This run uses the IHP SG13G2 PDK with a modified .lib file. The gates' delay, capacitance and power values were changed, so the results differ from those of the original IHP SG13G2. The other PDK files (.lef, .gds, wire RC) are unchanged.

## src/rtl/comp2.sv

```systemverilog
// Magnitude comparator: per-bit compare cells feed an MSB-first priority chain,
// producing mutually exclusive gt/eq/lt flags, optionally registered.

module comp2_cell #(
  parameter bit SIGN_BIT = 1'b0
) (
  input  logic a,
  input  logic b,
  output logic gt,
  output logic eq
);
  // In a two's-complement MSB a set bit means negative, so the sense flips.
  assign gt = SIGN_BIT ? (~a & b) : (a & ~b);
  assign eq = ~(a ^ b);
endmodule

module comp2 #(
  parameter int WIDTH      = 3,
  parameter bit SIGNED     = 1'b0,
  parameter bit REGISTERED = 1'b1
) (
  input  logic             clk,
  input  logic             rst,
  input  logic [WIDTH-1:0] a,
  input  logic [WIDTH-1:0] b,
  output logic             x,
  output logic             y,
  output logic             z
);
  logic [WIDTH-1:0] bit_gt, bit_eq;
  logic [WIDTH:0]   gt_c, eq_c;
  logic             gt, eq, lt;

  for (genvar i = 0; i < WIDTH; i++) begin : g_cell
    comp2_cell #(.SIGN_BIT(SIGNED && (i == WIDTH-1))) u_cell (
      .a  (a[i]),
      .b  (b[i]),
      .gt (bit_gt[i]),
      .eq (bit_eq[i])
    );
  end

  // gt_c[i]/eq_c[i] summarise bits WIDTH-1 down to i; the first differing bit decides.
  assign gt_c[WIDTH] = 1'b0;
  assign eq_c[WIDTH] = 1'b1;
  for (genvar i = WIDTH-1; i >= 0; i--) begin : g_chain
    assign gt_c[i] = gt_c[i+1] | (eq_c[i+1] & bit_gt[i]);
    assign eq_c[i] = eq_c[i+1] & bit_eq[i];
  end

  assign gt = gt_c[0];
  assign eq = eq_c[0];
  assign lt = ~gt_c[0] & ~eq_c[0];

  if (REGISTERED) begin : g_reg
    always_ff @(posedge clk) begin
      if (rst) begin
        x <= 1'b0;
        y <= 1'b0;
        z <= 1'b0;
      end else begin
        x <= gt;
        y <= eq;
        z <= lt;
      end
    end
  end else begin : g_comb
    logic unused_clk_rst;
    assign unused_clk_rst = clk ^ rst;
    assign x = gt;
    assign y = eq;
    assign z = lt;
  end
endmodule

```

## config.mk

```make
export PLATFORM = ihp-sg13g2
export DESIGN_NAME = comp2
export DESIGN_NICKNAME = d
export VERILOG_FILES = /design/src/rtl/comp2.sv
export SDC_FILE = /design/constraint.sdc
export NUM_CORES = 1
export LEC_CHECK = 0
export BUFFER_PORTS_ARGS = -buffer_cell sg13g2_buf_4
export CORE_AREA = 24 24 87 90
export DETAILED_ROUTE_END_ITERATION = 7
export DIE_AREA = 0 0 111 114
export LIB_FILES = /design/modified/sg13g2_stdcell_typ_1p20V_25C.lib
export SLEW_MARGIN = 15
export SYNTH_ARGS = -nofsm -noshare
export SYNTH_HDL_FRONTEND = slang
export SYNTH_SLANG_ARGS = --single-unit
```

## constraint.sdc

```tcl
create_clock -name clk -period 0.8 [get_ports clk]
set_input_delay 0.04 -clock clk [delete_from_list [all_inputs] [get_ports clk]]
set_output_delay 0.04 -clock clk [all_outputs]
set_load 0.02 [all_outputs]
```

## ihp-sg13g2_excerpts/config.mk

```make
# Excerpt of ihp-sg13g2/config.mk
# A value set with ?= is a default, which the design's own settings replace.
export DONT_USE_CELLS += \
sg13g2_lgcp_1 \
sg13g2_sighold \
sg13g2_slgcp_1 \
sg13g2_dfrbp_2
export CORE_MARGIN ?= 17.5
export PLACE_DENSITY ?= 0.65
export MIN_ROUTING_LAYER    ?= Metal2
export MAX_ROUTING_LAYER    ?= Metal5
```

## ihp-sg13g2_excerpts/tech.lef

```lef
# Excerpt of ihp-sg13g2/lef/sg13g2_tech.lef
LAYER Metal2
  TYPE ROUTING ;
  DIRECTION VERTICAL ;
  PITCH 0.48 ;
  WIDTH 0.20 ;
END Metal2
LAYER Metal3
  TYPE ROUTING ;
  DIRECTION HORIZONTAL ;
  PITCH 0.42 ;
  WIDTH 0.20 ;
END Metal3
LAYER Metal4
  TYPE ROUTING ;
  DIRECTION VERTICAL ;
  PITCH 0.48 ;
  WIDTH 0.20 ;
END Metal4
LAYER Metal5
  TYPE ROUTING ;
  DIRECTION HORIZONTAL ;
  PITCH 0.42 ;
  WIDTH 0.20 ;
END Metal5
# Excerpt of ihp-sg13g2/lef/sg13g2_stdcell.lef
SITE CoreSite
  CLASS CORE ;
  SIZE 0.48 BY 3.78 ;
END CoreSite
```

## ihp-sg13g2_excerpts/setRC.tcl

```tcl
# Excerpt of ihp-sg13g2/setRC.tcl
# kohm/um and pF/um, for estimates until the routed wires are extracted.
set_layer_rc -layer Metal2 -resistance 2.53519E-03 -capacitance 1.69121E-04
set_layer_rc -layer Metal3 -resistance 1.54329E-03 -capacitance 1.82832E-04
set_layer_rc -layer Metal4 -resistance 6.31424E-04 -capacitance 1.66454E-04
set_layer_rc -layer Metal5 -resistance 6.84051E-04 -capacitance 8.57431E-05
set_wire_rc -signal -resistance 2.07259E-03 -capacitance 1.73072E-04
set_wire_rc -clock -resistance 2.48603E-03 -capacitance 1.44812E-04
```

## ihp-sg13g2_excerpts/modified/cells.lib

```liberty
/* modified .lib (not the original values) */
/* Excerpt of the modified library that the flow read. Cells: for some kinds of gate, the type with
   the most instances after synthesis (run 1). It also covers part of the worst setup path after
   synthesis (run 1). Delay tables are given for some arcs of that path, cut to the rows and columns
   near its slews and loads. The other tables are samples, cut to their first index points.
   Everything else is left out. */
/* /design/modified/sg13g2_stdcell_typ_1p20V_25C.lib (modified) */
library (sg13g2_stdcell_typ_1p20V_25C) {
  delay_model : table_lookup;
  capacitive_load_unit (1,pf);
  leakage_power_unit : "1pW";
  time_unit : "1ns";
  voltage_unit : "1V";
  input_threshold_pct_fall : 50;
  input_threshold_pct_rise : 50;
  nom_voltage : 1.2;
  output_threshold_pct_fall : 50;
  output_threshold_pct_rise : 50;
  slew_lower_threshold_pct_fall : 20;
  slew_lower_threshold_pct_rise : 20;
  slew_upper_threshold_pct_fall : 80;
  slew_upper_threshold_pct_rise : 80;
  power_lut_template (POWER_7x7ds1) {
    variable_1 : input_transition_time;
    variable_2 : total_output_net_capacitance;
  }
  lu_table_template (TIMING_DELAY_7x7ds1) {
    variable_1 : input_net_transition;
    variable_2 : total_output_net_capacitance;
  }
  power_lut_template (passive_POWER_7x1ds1) {
    variable_1 : input_transition_time;
  }
  cell (sg13g2_and3_1) {
    area : 12.7008;
    cell_leakage_power : 109.996;
    pin (X) {
      direction : "output";
      function : "(A*B*C)";
      max_capacitance : 0.3;
      timing () {
        related_pin : "A";
        timing_sense : positive_unate;
        timing_type : combinational;
        cell_rise (TIMING_DELAY_7x7ds1) {
          index_1 ("0.0186, 0.0966, 0.174");
          index_2 ("0.001, 0.0234, 0.039");
          values ( \
            "0.109678, 0.20192, 0.255555", \
            "0.148474, 0.241338, 0.295324", \
            "0.176716, 0.271452, 0.325465" \
          );
        }
      }
    }
    pin (A) {
      direction : "input";
      capacitance : 0.00215536;
    }
    pin (B) {
      direction : "input";
      capacitance : 0.00213725;
    }
    pin (C) {
      direction : "input";
      capacitance : 0.00214411;
    }
  }
  cell (sg13g2_dfrbpq_1) {
    area : 48.9888;
    cell_leakage_power : 342.046;
    pin (Q) {
      direction : "output";
      function : "IQ";
      max_capacitance : 0.3;
      timing () {
        related_pin : "CLK";
        timing_sense : non_unate;
        timing_type : rising_edge;
        cell_rise (TIMING_DELAY_7x7ds1) {
          index_1 ("0.0186, 0.0966, 0.174");
          index_2 ("0.001, 0.0234");
          values ( \
            "0.251662, 0.356705", \
            "0.312152, 0.41812", \
            "0.353479, 0.459253" \
          );
        }
      }
    }
    pin (CLK) {
      direction : "input";
      capacitance : 0.00254811;
      internal_power () {
        rise_power (passive_POWER_7x1ds1) {
          index_1 ("0.0186, 0.0966, 0.174");
          values ( \
            "0.00894791, 0.00863501, 0.00865639" \
          );
        }
      }
    }
    pin (D) {
      direction : "input";
      capacitance : 0.00130605;
    }
    pin (RESET_B) {
      direction : "input";
      capacitance : 0.00467973;
    }
    ff (IQ,IQN) {
      clear : "RESET_B'";
      clocked_on : "CLK";
      next_state : "D";
    }
  }
  cell (sg13g2_nand2b_1) {
    area : 9.072;
    cell_leakage_power : 72.0261;
    pin (Y) {
      direction : "output";
      function : "!(!A_N*B)";
      max_capacitance : 0.3;
      internal_power () {
        related_pin : "B";
        rise_power (POWER_7x7ds1) {
          index_1 ("0.0186, 0.0966");
          index_2 ("0.001, 0.0234");
          values ( \
            "0.00175189, 0.00188318", \
            "0.00162783, 0.00177008" \
          );
        }
      }
    }
    pin (A_N) {
      direction : "input";
      capacitance : 0.00257851;
    }
    pin (B) {
      direction : "input";
      capacitance : 0.00347918;
    }
  }
  cell (sg13g2_nand3b_1) {
    area : 12.7008;
    pin (Y) {
      direction : "output";
      function : "!(!A_N*B*C)";
      max_capacitance : 0.3;
      timing () {
        related_pin : "A_N";
        timing_sense : positive_unate;
        timing_type : combinational;
        cell_fall (TIMING_DELAY_7x7ds1) {
          index_1 ("0.0186, 0.0966");
          index_2 ("0.001, 0.0234");
          values ( \
            "0.0974696, 0.273993", \
            "0.137868, 0.314415" \
          );
        }
      }
    }
    pin (A_N) {
      direction : "input";
      capacitance : 0.00255594;
    }
    pin (B) {
      direction : "input";
      capacitance : 0.00341905;
    }
    pin (C) {
      direction : "input";
      capacitance : 0.00343832;
    }
  }
  cell (sg13g2_nor2b_1) {
    area : 9.072;
    cell_leakage_power : 85.9703;
    pin (Y) {
      direction : "output";
      function : "!(A+!B_N)";
      max_capacitance : 0.3;
      internal_power () {
        related_pin : "B_N";
        rise_power (POWER_7x7ds1) {
          index_1 ("0.0186, 0.0966");
          index_2 ("0.001, 0.0234, 0.039");
          values ( \
            "0.00301243, 0.00312791, 0.00311966", \
            "0.00294364, 0.00309146, 0.00315614" \
          );
        }
      }
    }
    pin (A) {
      direction : "input";
      capacitance : 0.00292348;
    }
    pin (B_N) {
      direction : "input";
      capacitance : 0.00226593;
    }
  }
  cell (sg13g2_nor2b_2) {
    area : 12.7008;
    pin (Y) {
      direction : "output";
      function : "!(A+!B_N)";
      max_capacitance : 0.6;
      timing () {
        related_pin : "B_N";
        timing_sense : positive_unate;
        timing_type : combinational;
        cell_fall (TIMING_DELAY_7x7ds1) {
          index_1 ("0.0186, 0.0966");
          index_2 ("0.001, 0.0468");
          values ( \
            "0.124688, 0.231003", \
            "0.190175, 0.298358" \
          );
        }
      }
    }
    pin (A) {
      direction : "input";
      capacitance : 0.00567165;
    }
    pin (B_N) {
      direction : "input";
      capacitance : 0.00268047;
    }
  }
  cell (sg13g2_nor4_2) {
    area : 21.7728;
    pin (Y) {
      direction : "output";
      function : "!(A+B+C+D)";
      max_capacitance : 0.6;
      timing () {
        related_pin : "D";
        timing_sense : negative_unate;
        timing_type : combinational;
        cell_rise (TIMING_DELAY_7x7ds1) {
          index_1 ("0.0966, 0.174");
          index_2 ("0.001, 0.0468, 0.078");
          values ( \
            "0.154036, 0.650645, 0.980702", \
            "0.18585, 0.699248, 1.02898" \
          );
        }
      }
    }
    pin (A) {
      direction : "input";
      capacitance : 0.00575888;
    }
    pin (B) {
      direction : "input";
      capacitance : 0.00571716;
    }
    pin (C) {
      direction : "input";
      capacitance : 0.00567206;
    }
    pin (D) {
      direction : "input";
      capacitance : 0.00553397;
    }
  }
  cell (sg13g2_tiehi) {
    area : 7.2576;
    cell_leakage_power : 26.1297;
    pin (L_HI) {
      direction : "output";
      function : "1";
    }
  }
  cell (sg13g2_xnor2_1) {
    area : 14.5152;
    cell_leakage_power : 157.761;
    pin (Y) {
      direction : "output";
      function : "!(A^B)";
      max_capacitance : 0.3;
      timing () {
        related_pin : "A";
        timing_sense : non_unate;
        timing_type : combinational;
        cell_rise (TIMING_DELAY_7x7ds1) {
          index_1 ("0.0186, 0.0966");
          index_2 ("0.001, 0.0234, 0.039");
          values ( \
            "0.0603797, 0.206921, 0.306745", \
            "0.090951, 0.242627, 0.342856" \
          );
        }
      }
    }
    pin (A) {
      direction : "input";
      capacitance : 0.00539692;
    }
    pin (B) {
      direction : "input";
      capacitance : 0.00488478;
    }
  }
}
```

The following results are with the modified .lib, not the original.
# Yosys cells after proc, flatten, opt, wreduce, memory -nomap -nowiden
# Cells that the tools add are included.
# word_totals
output_inout_bits,3
ff_bits,3
input_bits,8
memories,0
rom_bits,0
elab_cells,24
ramBits,0
latch_bits,0
# classes
shift,0
muxes,0
multipliers,0
bitwise,21
n_eq_ne,0
div_mod_pow,0
add_sub_neg,0
n_lt_le_gt_ge,0
n_reduce_logical,0
# ops
op,n
AND 1 bit,8
inverter 1 bit,8
XOR 1 bit,3
bitwise OR 1 bit,2

# Depth between registers and ports, before layout
# Gate-level depths: netlist (run 1).
# logic_depth
ltp_word,7
mapped_depth,3
mapped_depth_nobuf,3

# Cells and area by module
# A second synthesis (run 1) with hierarchy kept.
# unflattened
cells_unflattened,21
area_unflattened_um2,335.7
# modules_own_cells
mod,seq_area_each_um2,cells_each,n_inst,area_per_inst_um2
comp2,147.0,15,1,254.0
comp2_cell,0.0,2,3,27.2

# Least setup slack after synthesis (run 1)
# Ideal clock, no wire load.
# synth_timing
path_kind,input to register
start,input b[2]
end,register y
arrival_ns,0.486
t_required_ns,0.547
stages,3
setup_slack_ns,0.061
path_buffers,0
setup_ns,0.253
cell_sequence,nor2b_2 nand3b_1 nor4_2
# synth_via
elab_chain_len,4
# synth_rtl
element,line_no,source
start: declaration,25,"input logic [WIDTH-1:0] b,"
XOR 1 bit,14,assign eq = ~(a ^ b);
inverter 1 bit,14,
AND 1 bit (2 in a row),48,assign eq_c[i] = eq_c[i+1] & bit_eq[i];
end signal: assignment,63,y <= eq;
end: declaration,27,"output logic y,"
# No other way between the ends.
# A chain may end at the register's enable or synchronous reset.

# Worst setup path after layout (run 1)
# layout_timing
start,register z
end,output z
# layout_lines
element,line_no,source
start: declaration,28,output logic z
start signal: assignment,64,z <= lt;
# No word-level cell between the ends.

# Cells and area after synthesis (run 1), for the excerpt's cell types
# synth_cell_usage
cell,n,area_um2
nand2b_1,4,36.3
dfrbpq_1,3,147.0
nor2b_1,3,27.2
nor4_2,1,21.8
xnor2_1,1,14.5
and3_1,1,12.7
nand3b_1,1,12.7
nor2b_2,1,12.7
tiehi,1,7.3
other types (5),6,56.2
all cells,22,348.4

# Cell delays on the worst setup path before layout (run 1)
# Ideal clock, no wire load.
# synth_launch
path_kind,input to register
port_arrival_ns,0.0400
# synth_path_arcs
cell,pins,edge_in_out,in_slew_ns,fanout,load_pF,arc_delay_ns
nor2b_2,B_N to Y,fall to fall,0.0000,4,0.0115,0.1333
nand3b_1,A_N to Y,fall to fall,0.0625,1,0.0054,0.1545
nor4_2,D to Y,fall to rise,0.0990,1,0.0013,0.1582
# synth_path_end
arrival_ns,0.4860
t_required_ns,0.5472
setup_slack_ns,0.0612

The following results are with the modified .lib, not the original.
==> reports/qor.yml, run 1 <==
run_status:
  status: "complete, no violations"
worst_setup_path:
  max_stage_delay_ns: 0.29
  cp.arrival_ns: 0.69
  critPathBufInv: 1
  worst-path-max-fanout: 1
  crit_path_start_kind: "register"
  critPathRequiredTime_ns: 0.76
  endpoint_kind: "primary output"
  path_class: "reg -> out"
  path_cells: "buf_4"
  crit_slowest_cell: "dfrbpq_1"
  cp_top_family: "flip-flops"
routing:
  wl_metal4_um: 0
  drc: 0
  vias: 179
  drt_iter0_markers: 15
  highest_layer: "Metal3"
  dr.pass1.iters: 3
  wirelength_metal2_um: 377
  routedWlPerCell_um: 20.6
  routed_wl_um: 825
  vias_per_cell: 4.48
  dr_wl_metal3_um: 447
  ant_nets: 0
cts:
  cts-buffers-inserted: 3
  ctsRootBufferMaster: "buf_2"
  cts_hold_buf: 0
  cts_setup_buffers: 0
  clk_path_buf_depth: 2
  clock_sinks: 3
  clk_pin_slew_ns: 0.05
  cts_htree_levels: 1
  cts_tree: "done"
place:
  io_buffers: 10
  dp_hpwl_um: 724
  place_congestion: 0.486
  dpl.cell_count: 36
layout:
  layout_commonest_cell: "buf_4"
  final_nets: 49
  area_delta_synth_final_pct: 67.2
  mostFrequentLayoutCells: "8 x buf_4, 4 x nand2b_1, 3 x buf_2, 3 x buf_1, 3 x tiehi"
  drive_above_1_share_pct: 47.5
  n_fill_cell: 294
  diodes: 0
  fin_cells: 40
sta:
  rsz0062_at_grt: "no"
  fin_crit_sh_pct: 91.9
  slew_viol_final: 0
  slew_headroom_pct: 90.6
  timing.fmax_ghz: 1.36
  tightest_slew_ns: 0.235
  hold_slack_ns: 0.0596
  setup_viol: 0
  drv_fanout: 0
  hold_viol_final: 0
  fin_crit_ns: 0.735
yosys:
  synth.cell_area_um2: 348
  yosys.cell_types.count: 14
  ys_ff_latch: 3
  postSynthCellCount: 22
  synth-seq-area-share_pct: 42.2
  avgSynthCellArea_um2: 15.8
  ys_warn_count: 1
grt:
  grt_pass1_wl_mm: 1.31
  grt_max_degree: 5
  grtUsageTotal_pct: 1.12
  antenna_found_initial: 0
  grt_pass1_vias: 211
  gr-total-overflow: 0
floorplan:
  ios: 11
  tap-cell-count: 0
  die_area_um2: 12700
  core-area_um2: 3800
  row_count: 16
  die_h_um: 114
  initial_core_util_pct: 9.16
  die_w_um: 111
run:
  max-cap-violations: 0
power:
  power_density_nw_per_um2: 662
  power.leakage_nw: 93.6
  ir_drop_uv: 483
min_path:
  hold_class: "in -> reg"
  hold_depth: 2
  hold_start: "rst"
  holdPathEnd: "y"
## cell type report
cell class	count	area, um2	share of cell area, %
multi-input cells	18	198	34.0
repair buffers	12	178	30.5
flip-flops and latches	3	151	25.9
clock buffers	4	34.5	5.92
tie cells	3	21.8	3.74
## power by group
part / internal, mW / switching, mW
registers: 0.174 / 0.00281
clock network: 0.0840 / 0.0497
logic: 0.0446 / 0.0306
## flip-flops by register name (all words and copies together), names as in the netlist
register / flops
x: 1
y: 1
z: 1
## cells by family after synthesis
group	share of synthesized area, %
AND/OR/NAND/NOR	51.6
flip-flops	42.2
XOR/XNOR	4.17
other	2.08
## synth_stat cells
cell | n | share of area, %
nand3_1 | 1 | 2.6
nor2b_2 | 1 | 3.6
tiehi | 1 | 2.1
nand3b_1 | 1 | 3.6
nor3_1 | 1 | 2.6
and3_1 | 1 | 3.6
nor2b_1 | 3 | 7.8
nand2b_1 | 4 | 10
dfrbpq_1 | 3 | 42
xnor2_1 | 1 | 4.2
nor4_2 | 1 | 6.3
nor2_1 | 2 | 4.2
nor3_2 | 1 | 4.7
nand2_1 | 1 | 2.1
## metal layers
metal   track usage [%]  vias up
Metal5                0        -
Metal4                0        0
Metal3             1.93        0
Metal2             2.62       71
Metal1                -      108
## through the flow
step / total power, mW / area (um2) / TNS (ns) / setup WS, ns / utilization (%)
finish: 0.386 / 582 / 0 / 0.0650 / 15.3
global route: 0.414 / 582 / 0 / 0.00322 / 15.3
CTS: 0.383 / 557 / 0 / 0.0443 / 14.6
detailed placement: 0.247 / 523 / -0.430 / -0.206 / 13.7
global placement: 0.246 / 523 / -0.348 / -0.157 / 13.7
floorplan: 0.207 / 363 / 0 / 0.0612 / -
## worst max-delay path by stage
stage,from,endpoint,depth (start not counted)
finish,z,z,1
global route,z,z,1
CTS,b[1],z,4
detailed placement,b[1],z,4
floorplan,b[2],y,3
global placement,b[0],z,4
## repair_timing
| item | CTS | global route |
|---|---|---|
| gates resized for setup | 0 | 5 |
| hold endpoints to repair | 0 | 0 |
| endpoints found under the setup margin | 0 | 3 |
No activity file was read; power rests on OpenSTA's default activity.
==> run 2, diff against run 1 <==
==> constraint.sdc (replaced) <==
create_clock -name clk -period 0.9 [get_ports clk]
set_input_delay 0.045 -clock clk [delete_from_list [all_inputs] [get_ports clk]]
set_output_delay 0.045 -clock clk [all_outputs]
set_load 0.02 [all_outputs]
The following results are with the modified .lib, not the original.
==> run 2 against run 1 <==
Against the previous run:
- setup slack better by 0.084 ns
- sequential power shrank 12%
- power is 13% lower
- critical path depth unchanged
- non-clock buffer count unchanged
- clock-buffer cell count did not move
- first-iteration DRC count is 27% lower
- routed wire length grew 1.9%
- critical endpoint unchanged
- largest power group unchanged
==> reports/qor.yml, run 2 (synthesized netlist as in run 1, its figures left out) <==
worst_setup_path:
  critPathRequiredTime_ns: 0.85
  endpoint_kind: "primary output"
  crit_path_start_kind: "register"
  path_class: "reg -> out"
  max_stage_delay_ns: 0.30
  critPathBufInv: 1
  cp.arrival_ns: 0.71
  worst-path-max-fanout: 1
  crit_slowest_cell: "dfrbpq_1"
  cp_top_family: "flip-flops"
  path_cells: "buf_4"
layout:
  fin_area_um2: 557
  fin_util_pct: 14.6
  final-seq-area_um2: 147
  area_delta_synth_final_pct: 59.9
  reg.largest.list: "x (1), y (1), z (1)"
  final_nets: 49
  mostFrequentLayoutCells: "10 x buf_4, 4 x nand2b_1"
  diodes: 0
  layout_commonest_cell: "buf_4"
  multi_input_comb_area_um2: 194
  drive_above_1_share_pct: 40.0
  n_fill_cell: 294
sta:
  drv_fanout: 0
  hold_slack_ns: 0.0594
  rsz0062_at_grt: "no"
  worst_slack_ns: 0.149
  fin_crit_ns: 0.751
  fin_crit_sh_pct: 83.4
  slew_headroom_pct: 90.8
  timing.fmax_ghz: 1.33
  hold_viol_final: 0
  tightest_slew_ns: 0.230
  setup_viol: 0
  slew_viol_final: 0
routing:
  ant_nets: 0
  dr_wl_metal3_um: 492
  routed_wl_um: 841
  vias_per_cell: 4.73
  drc: 0
  routedWlPerCell_um: 21.0
  vias: 189
  wirelength_metal2_um: 348
  dr.pass1.iters: 2
  drt_iter0_markers: 11
  wl_metal4_um: 0
cts:
  cts-buffers-inserted: 3
  cts_hold_buf: 0
  clk_pin_slew_ns: 0.05
  ctsRootBufferMaster: "buf_2"
  clk_path_buf_depth: 2
  cts_resized: 0
  cts_setup_buffers: 0
  clock_sinks: 3
  cts_tree: "done"
  cts_htree_levels: 1
min_path:
  holdPathEnd: "y"
  hold_start: "rst"
  hold_depth: 2
  hold_class: "in -> reg"
floorplan:
  row_count: 16
  die_w_um: 111
  core-area_um2: 3800
  tap-cell-count: 0
  initial_core_util_pct: 9.16
  die_area_um2: 12700
  die_h_um: 114
  ios: 11
power:
  power_density_nw_per_um2: 603
  ir_drop_uv: 7120
  power.leakage_nw: 93.8
grt:
  grt_pass1_wl_mm: 1.30
  antenna_found_initial: 0
  grt_pass1_vias: 222
  grtUsageTotal_pct: 1.11
  gr-total-overflow: 0
  grt_max_degree: 5
run_status:
  status: "complete, no violations"
place:
  dp_hpwl_um: 722
  placed_cell_area_um2: 523
  place_ws_ns: -0.0479
  io_buffers: 10
  place_congestion: 0.485
run:
  max-cap-violations: 0
-- run 2: changes by cell type in the layout (fill, tap and decap cells not counted) --
cell | before | now
buf_4 | 8 | 10
buf_8 | 2 | 0
dfrbpq_1 | 1 | 3
dfrbpq_2 | 2 | 0
nor2b_1 | 2 | 3
nor2b_2 | 2 | 1
-- run 2: metrics by stage --
| step | power, mW | instances | setup TNS [ns] |
|---|---|---|---|
| 5_1_grt | 0.358 | 40 | 0 |
| 6_report | 0.336 | 40 | 0 |
| 4_1_cts | 0.341 | 40 | 0 |
| 2_1_floorplan | 0.184 | 24 | 0 |
| 3_3_place_gp | 0.218 | 36 | -0.0519 |
| 3_5_place_dp | 0.219 | 36 | -0.0813 |
-- run 2: cell type report --
type | instances | area share, %
clock buffer | 4 | 6.19
multi-input combinational | 18 | 34.9
tie | 3 | 3.91
timing repair buffer | 12 | 28.7
sequential | 3 | 26.4
-- run 2: worst max-delay path by stage --
stage	start	endpoint	slack (ns)	depth (start not counted)
2_1_floorplan	b[2]	y	0.16	3
3_3_place_gp	b[2]	y	-0.04	4
3_5_place_dp	b[2]	y	-0.05	4
4_1_cts	z	z	0.13	1
5_1_grt	z	z	0.07	1
6_report	z	z	0.15	1
-- run 2: where the power goes --
| part | switching, mW | internal [mW] |
|---|---|---|
| Combinational | 0.0273 | 0.0348 |
| Sequential | 0.00160 | 0.153 |
| Clock | 0.0441 | 0.0747 |
| Total | 0.0730 | 0.263 |
-- run 2: layer usage --
| metal | up-vias | part of all wire, % | track usage, % |
|---|---|---|---|
| Metal5 | - | 0 | 0 |
| Metal4 | 0 | 0 | 0 |
| Metal3 | 0 | 59 | 2.33 |
| Metal2 | 81 | 41 | 2.04 |
| Metal1 | 108 | - | - |
==> run 3, diff against run 2 <==
--- a/config.mk
+++ b/config.mk
@@ -5,6 +5,7 @@
 export SDC_FILE = /design/constraint.sdc
 export NUM_CORES = 1
 export LEC_CHECK = 0
+export ABC_AREA = 1
 export BUFFER_PORTS_ARGS = -buffer_cell sg13g2_buf_4
 export CORE_AREA = 24 24 87 90
 export DETAILED_ROUTE_END_ITERATION = 7
==> constraint.sdc (replaced) <==
create_clock -name clk -period 0.8 [get_ports clk]
set_input_delay 0.04 -clock clk [delete_from_list [all_inputs] [get_ports clk]]
set_output_delay 0.04 -clock clk [all_outputs]
set_load 0.02 [all_outputs]
The following results are with the modified .lib, not the original.
==> run 3 against run 2 <==
Against the previous run:
- sequential share of layout area decreased by 0.19 points
- clock-buffer cell count stayed put
- routed wire length up 2.0%
- cell count up 15%
- highest routed layer unchanged
- combinational power rose by 20%
- synthesized cell count up 36%
- largest power group unchanged
==> reports/qor.yml, run 3 <==
grt:
  gr-total-overflow: 0
  grt_pass1_vias: 199
  antenna_found_initial: 0
  grt_max_degree: 5
  grtUsageTotal_pct: 1.08
  grt_pass1_wl_mm: 1.27
cts:
  cts_setup_buffers: 0
  clk_pin_slew_ns: 0.05
  cts-buffers-inserted: 3
  cts_tree: "done"
  clock_sinks: 3
  clk_path_buf_depth: 2
  ctsRootBufferMaster: "buf_2"
  cts_htree_levels: 1
worst_setup_path:
  endpoint_kind: "primary output"
  path_class: "reg -> out"
  crit_path_start_kind: "register"
  worst-path-max-fanout: 1
  path_cells: "buf_4"
  cp_top_family: "flip-flops"
  critPathBufInv: 1
  crit_slowest_cell: "dfrbpq_1"
  critPathRequiredTime_ns: 0.76
  max_stage_delay_ns: 0.29
  cp.arrival_ns: 0.70
min_path:
  hold_start: "rst"
  holdPathEnd: "x"
  hold_depth: 2
  hold_class: "in -> reg"
layout:
  layout_commonest_cell: "buf_4"
  fin_cells: 46
  diodes: 0
  area_delta_synth_final_pct: 56.5
  fin_util_pct: 14.9
  drive_above_1_share_pct: 47.8
  reg.largest.list: "x (1), y (1), z (1)"
  mostFrequentLayoutCells: "9 x buf_4, 7 x inv_1, 5 x nand2_2, 4 x nand2_1"
  n_fill_cell: 293
  final_nets: 55
routing:
  drt_iter0_markers: 17
  dr.pass1.iters: 3
  routedWlPerCell_um: 18.7
  vias: 192
  drc: 0
  ant_nets: 0
  vias_per_cell: 4.17
  routed_wl_um: 858
run:
  max-cap-violations: 0
sta:
  fin_crit_ns: 0.736
  fin_crit_sh_pct: 92.0
  rsz0062_at_grt: "no"
  timing.fmax_ghz: 1.36
  slew_headroom_pct: 95.2
  setup_viol: 0
  drv_fanout: 0
  hold_slack_ns: 0.0161
  hold_viol_final: 0
  slew_viol_final: 0
  worst_slack_ns: 0.0641
  tightest_slew_ns: 0.120
place:
  place_congestion: 0.487
  io_buffers: 10
  dpl.cell_count: 42
  place_ws_ns: -0.0502
floorplan:
  core-area_um2: 3800
  row_count: 16
  initial_core_util_pct: 9.54
  die_h_um: 114
  die_area_um2: 12700
  tap-cell-count: 0
  die_w_um: 111
  ios: 11
yosys:
  synth-xor-area-share_pct: 0
  synth-seq-area-share_pct: 40.5
  ys_warn_count: 1
  yosys.area_share.simple_pct: 38.0
  yosysMostFrequentCell: "inv_1"
  yosys.cell_types.count: 11
  synth.area.top_cells: "dfrbpq_1 41%, nand2_2 15%, inv_1 11%, nand2_1 8.0%, a21oi_1 5.0%"
  synthTopCellsByCount: "7 x inv_1, 5 x nand2_2, 4 x nand2_1"
  synth.cell_area_um2: 363
  ys_ff_latch: 3
  yosys.area.top_type_share_pct: 40.5
  postSynthCellCount: 30
  synth_comb_area_leader: "simple AND/OR/NAND/NOR gates"
  synth_compound_area_share_pct: 5.00
  avgSynthCellArea_um2: 12.1
  synth_mux_area_share_pct: 0
  synth_area_leader_cell: "dfrbpq_1"
  ys.flop_type: "dfrbpq_1"
run_status:
  status: "complete, no violations"
power:
  ir_drop_uv: 706
  power_density_nw_per_um2: 678
  power.leakage_nw: 94.0
-- run 3: cells by family after synthesis --
group / count (synthesis)
compound gates: 2
buf+inv: 9
flops: 3
other cells: 1
simple gates: 15
-- run 3: worst max path at each step --
| stage | slack, ns | start | to | cells after the start |
|---|---|---|---|---|
| floorplan | 0.14 | b[1] | z | 7 |
| global placement | -0.03 | b[1] | z | 8 |
| detailed placement | -0.05 | a[2] | x | 7 |
| CTS | 0.05 | y | y | 1 |
| global route | 0.02 | x | x | 1 |
| finish | 0.06 | y | y | 1 |
-- run 3: layout make-up --
type                       instances  area [um2]  share of cell area (%)
multi-input combinational         17         156                    27.5
timing repair buffer              10         154                    27.2
sequential                         3         149                    26.2
inverter                           9        52.6                    9.27
clock buffer                       4        34.5                    6.07
tie                                3        21.8                    3.83
-- run 3: power breakdown --
part	switching, mW	internal [mW]
logic	0.0361	0.0386
registers	0.00269	0.174
clock network	0.0496	0.0840
-- run 3: repair_timing --
item / CTS / global route
endpoints found under the setup margin: 0 / 1
resized for setup: 0 / 2
hold buffers: 0 / 0
-- run 3: routing by layer --
layer / GRT usage (%) / part of all wire, % / wire (um) / vias to the layer above
Metal5: 0 / 0 / 0 / -
Metal4: 0 / 0 / 0 / 0
Metal3: 1.59 / 44 / 376 / 0
Metal2: 2.89 / 56 / 482 / 77
Metal1: - / - / - / 115
-- run 3: metrics by stage --
step	power (mW)	area (um2)	TNS [ns]
floorplan	0.210	377	0
global placement	0.246	523	-0.0520
detailed placement	0.249	523	-0.145
CTS	0.383	557	0
global route	0.407	568	0
finish	0.385	568	0
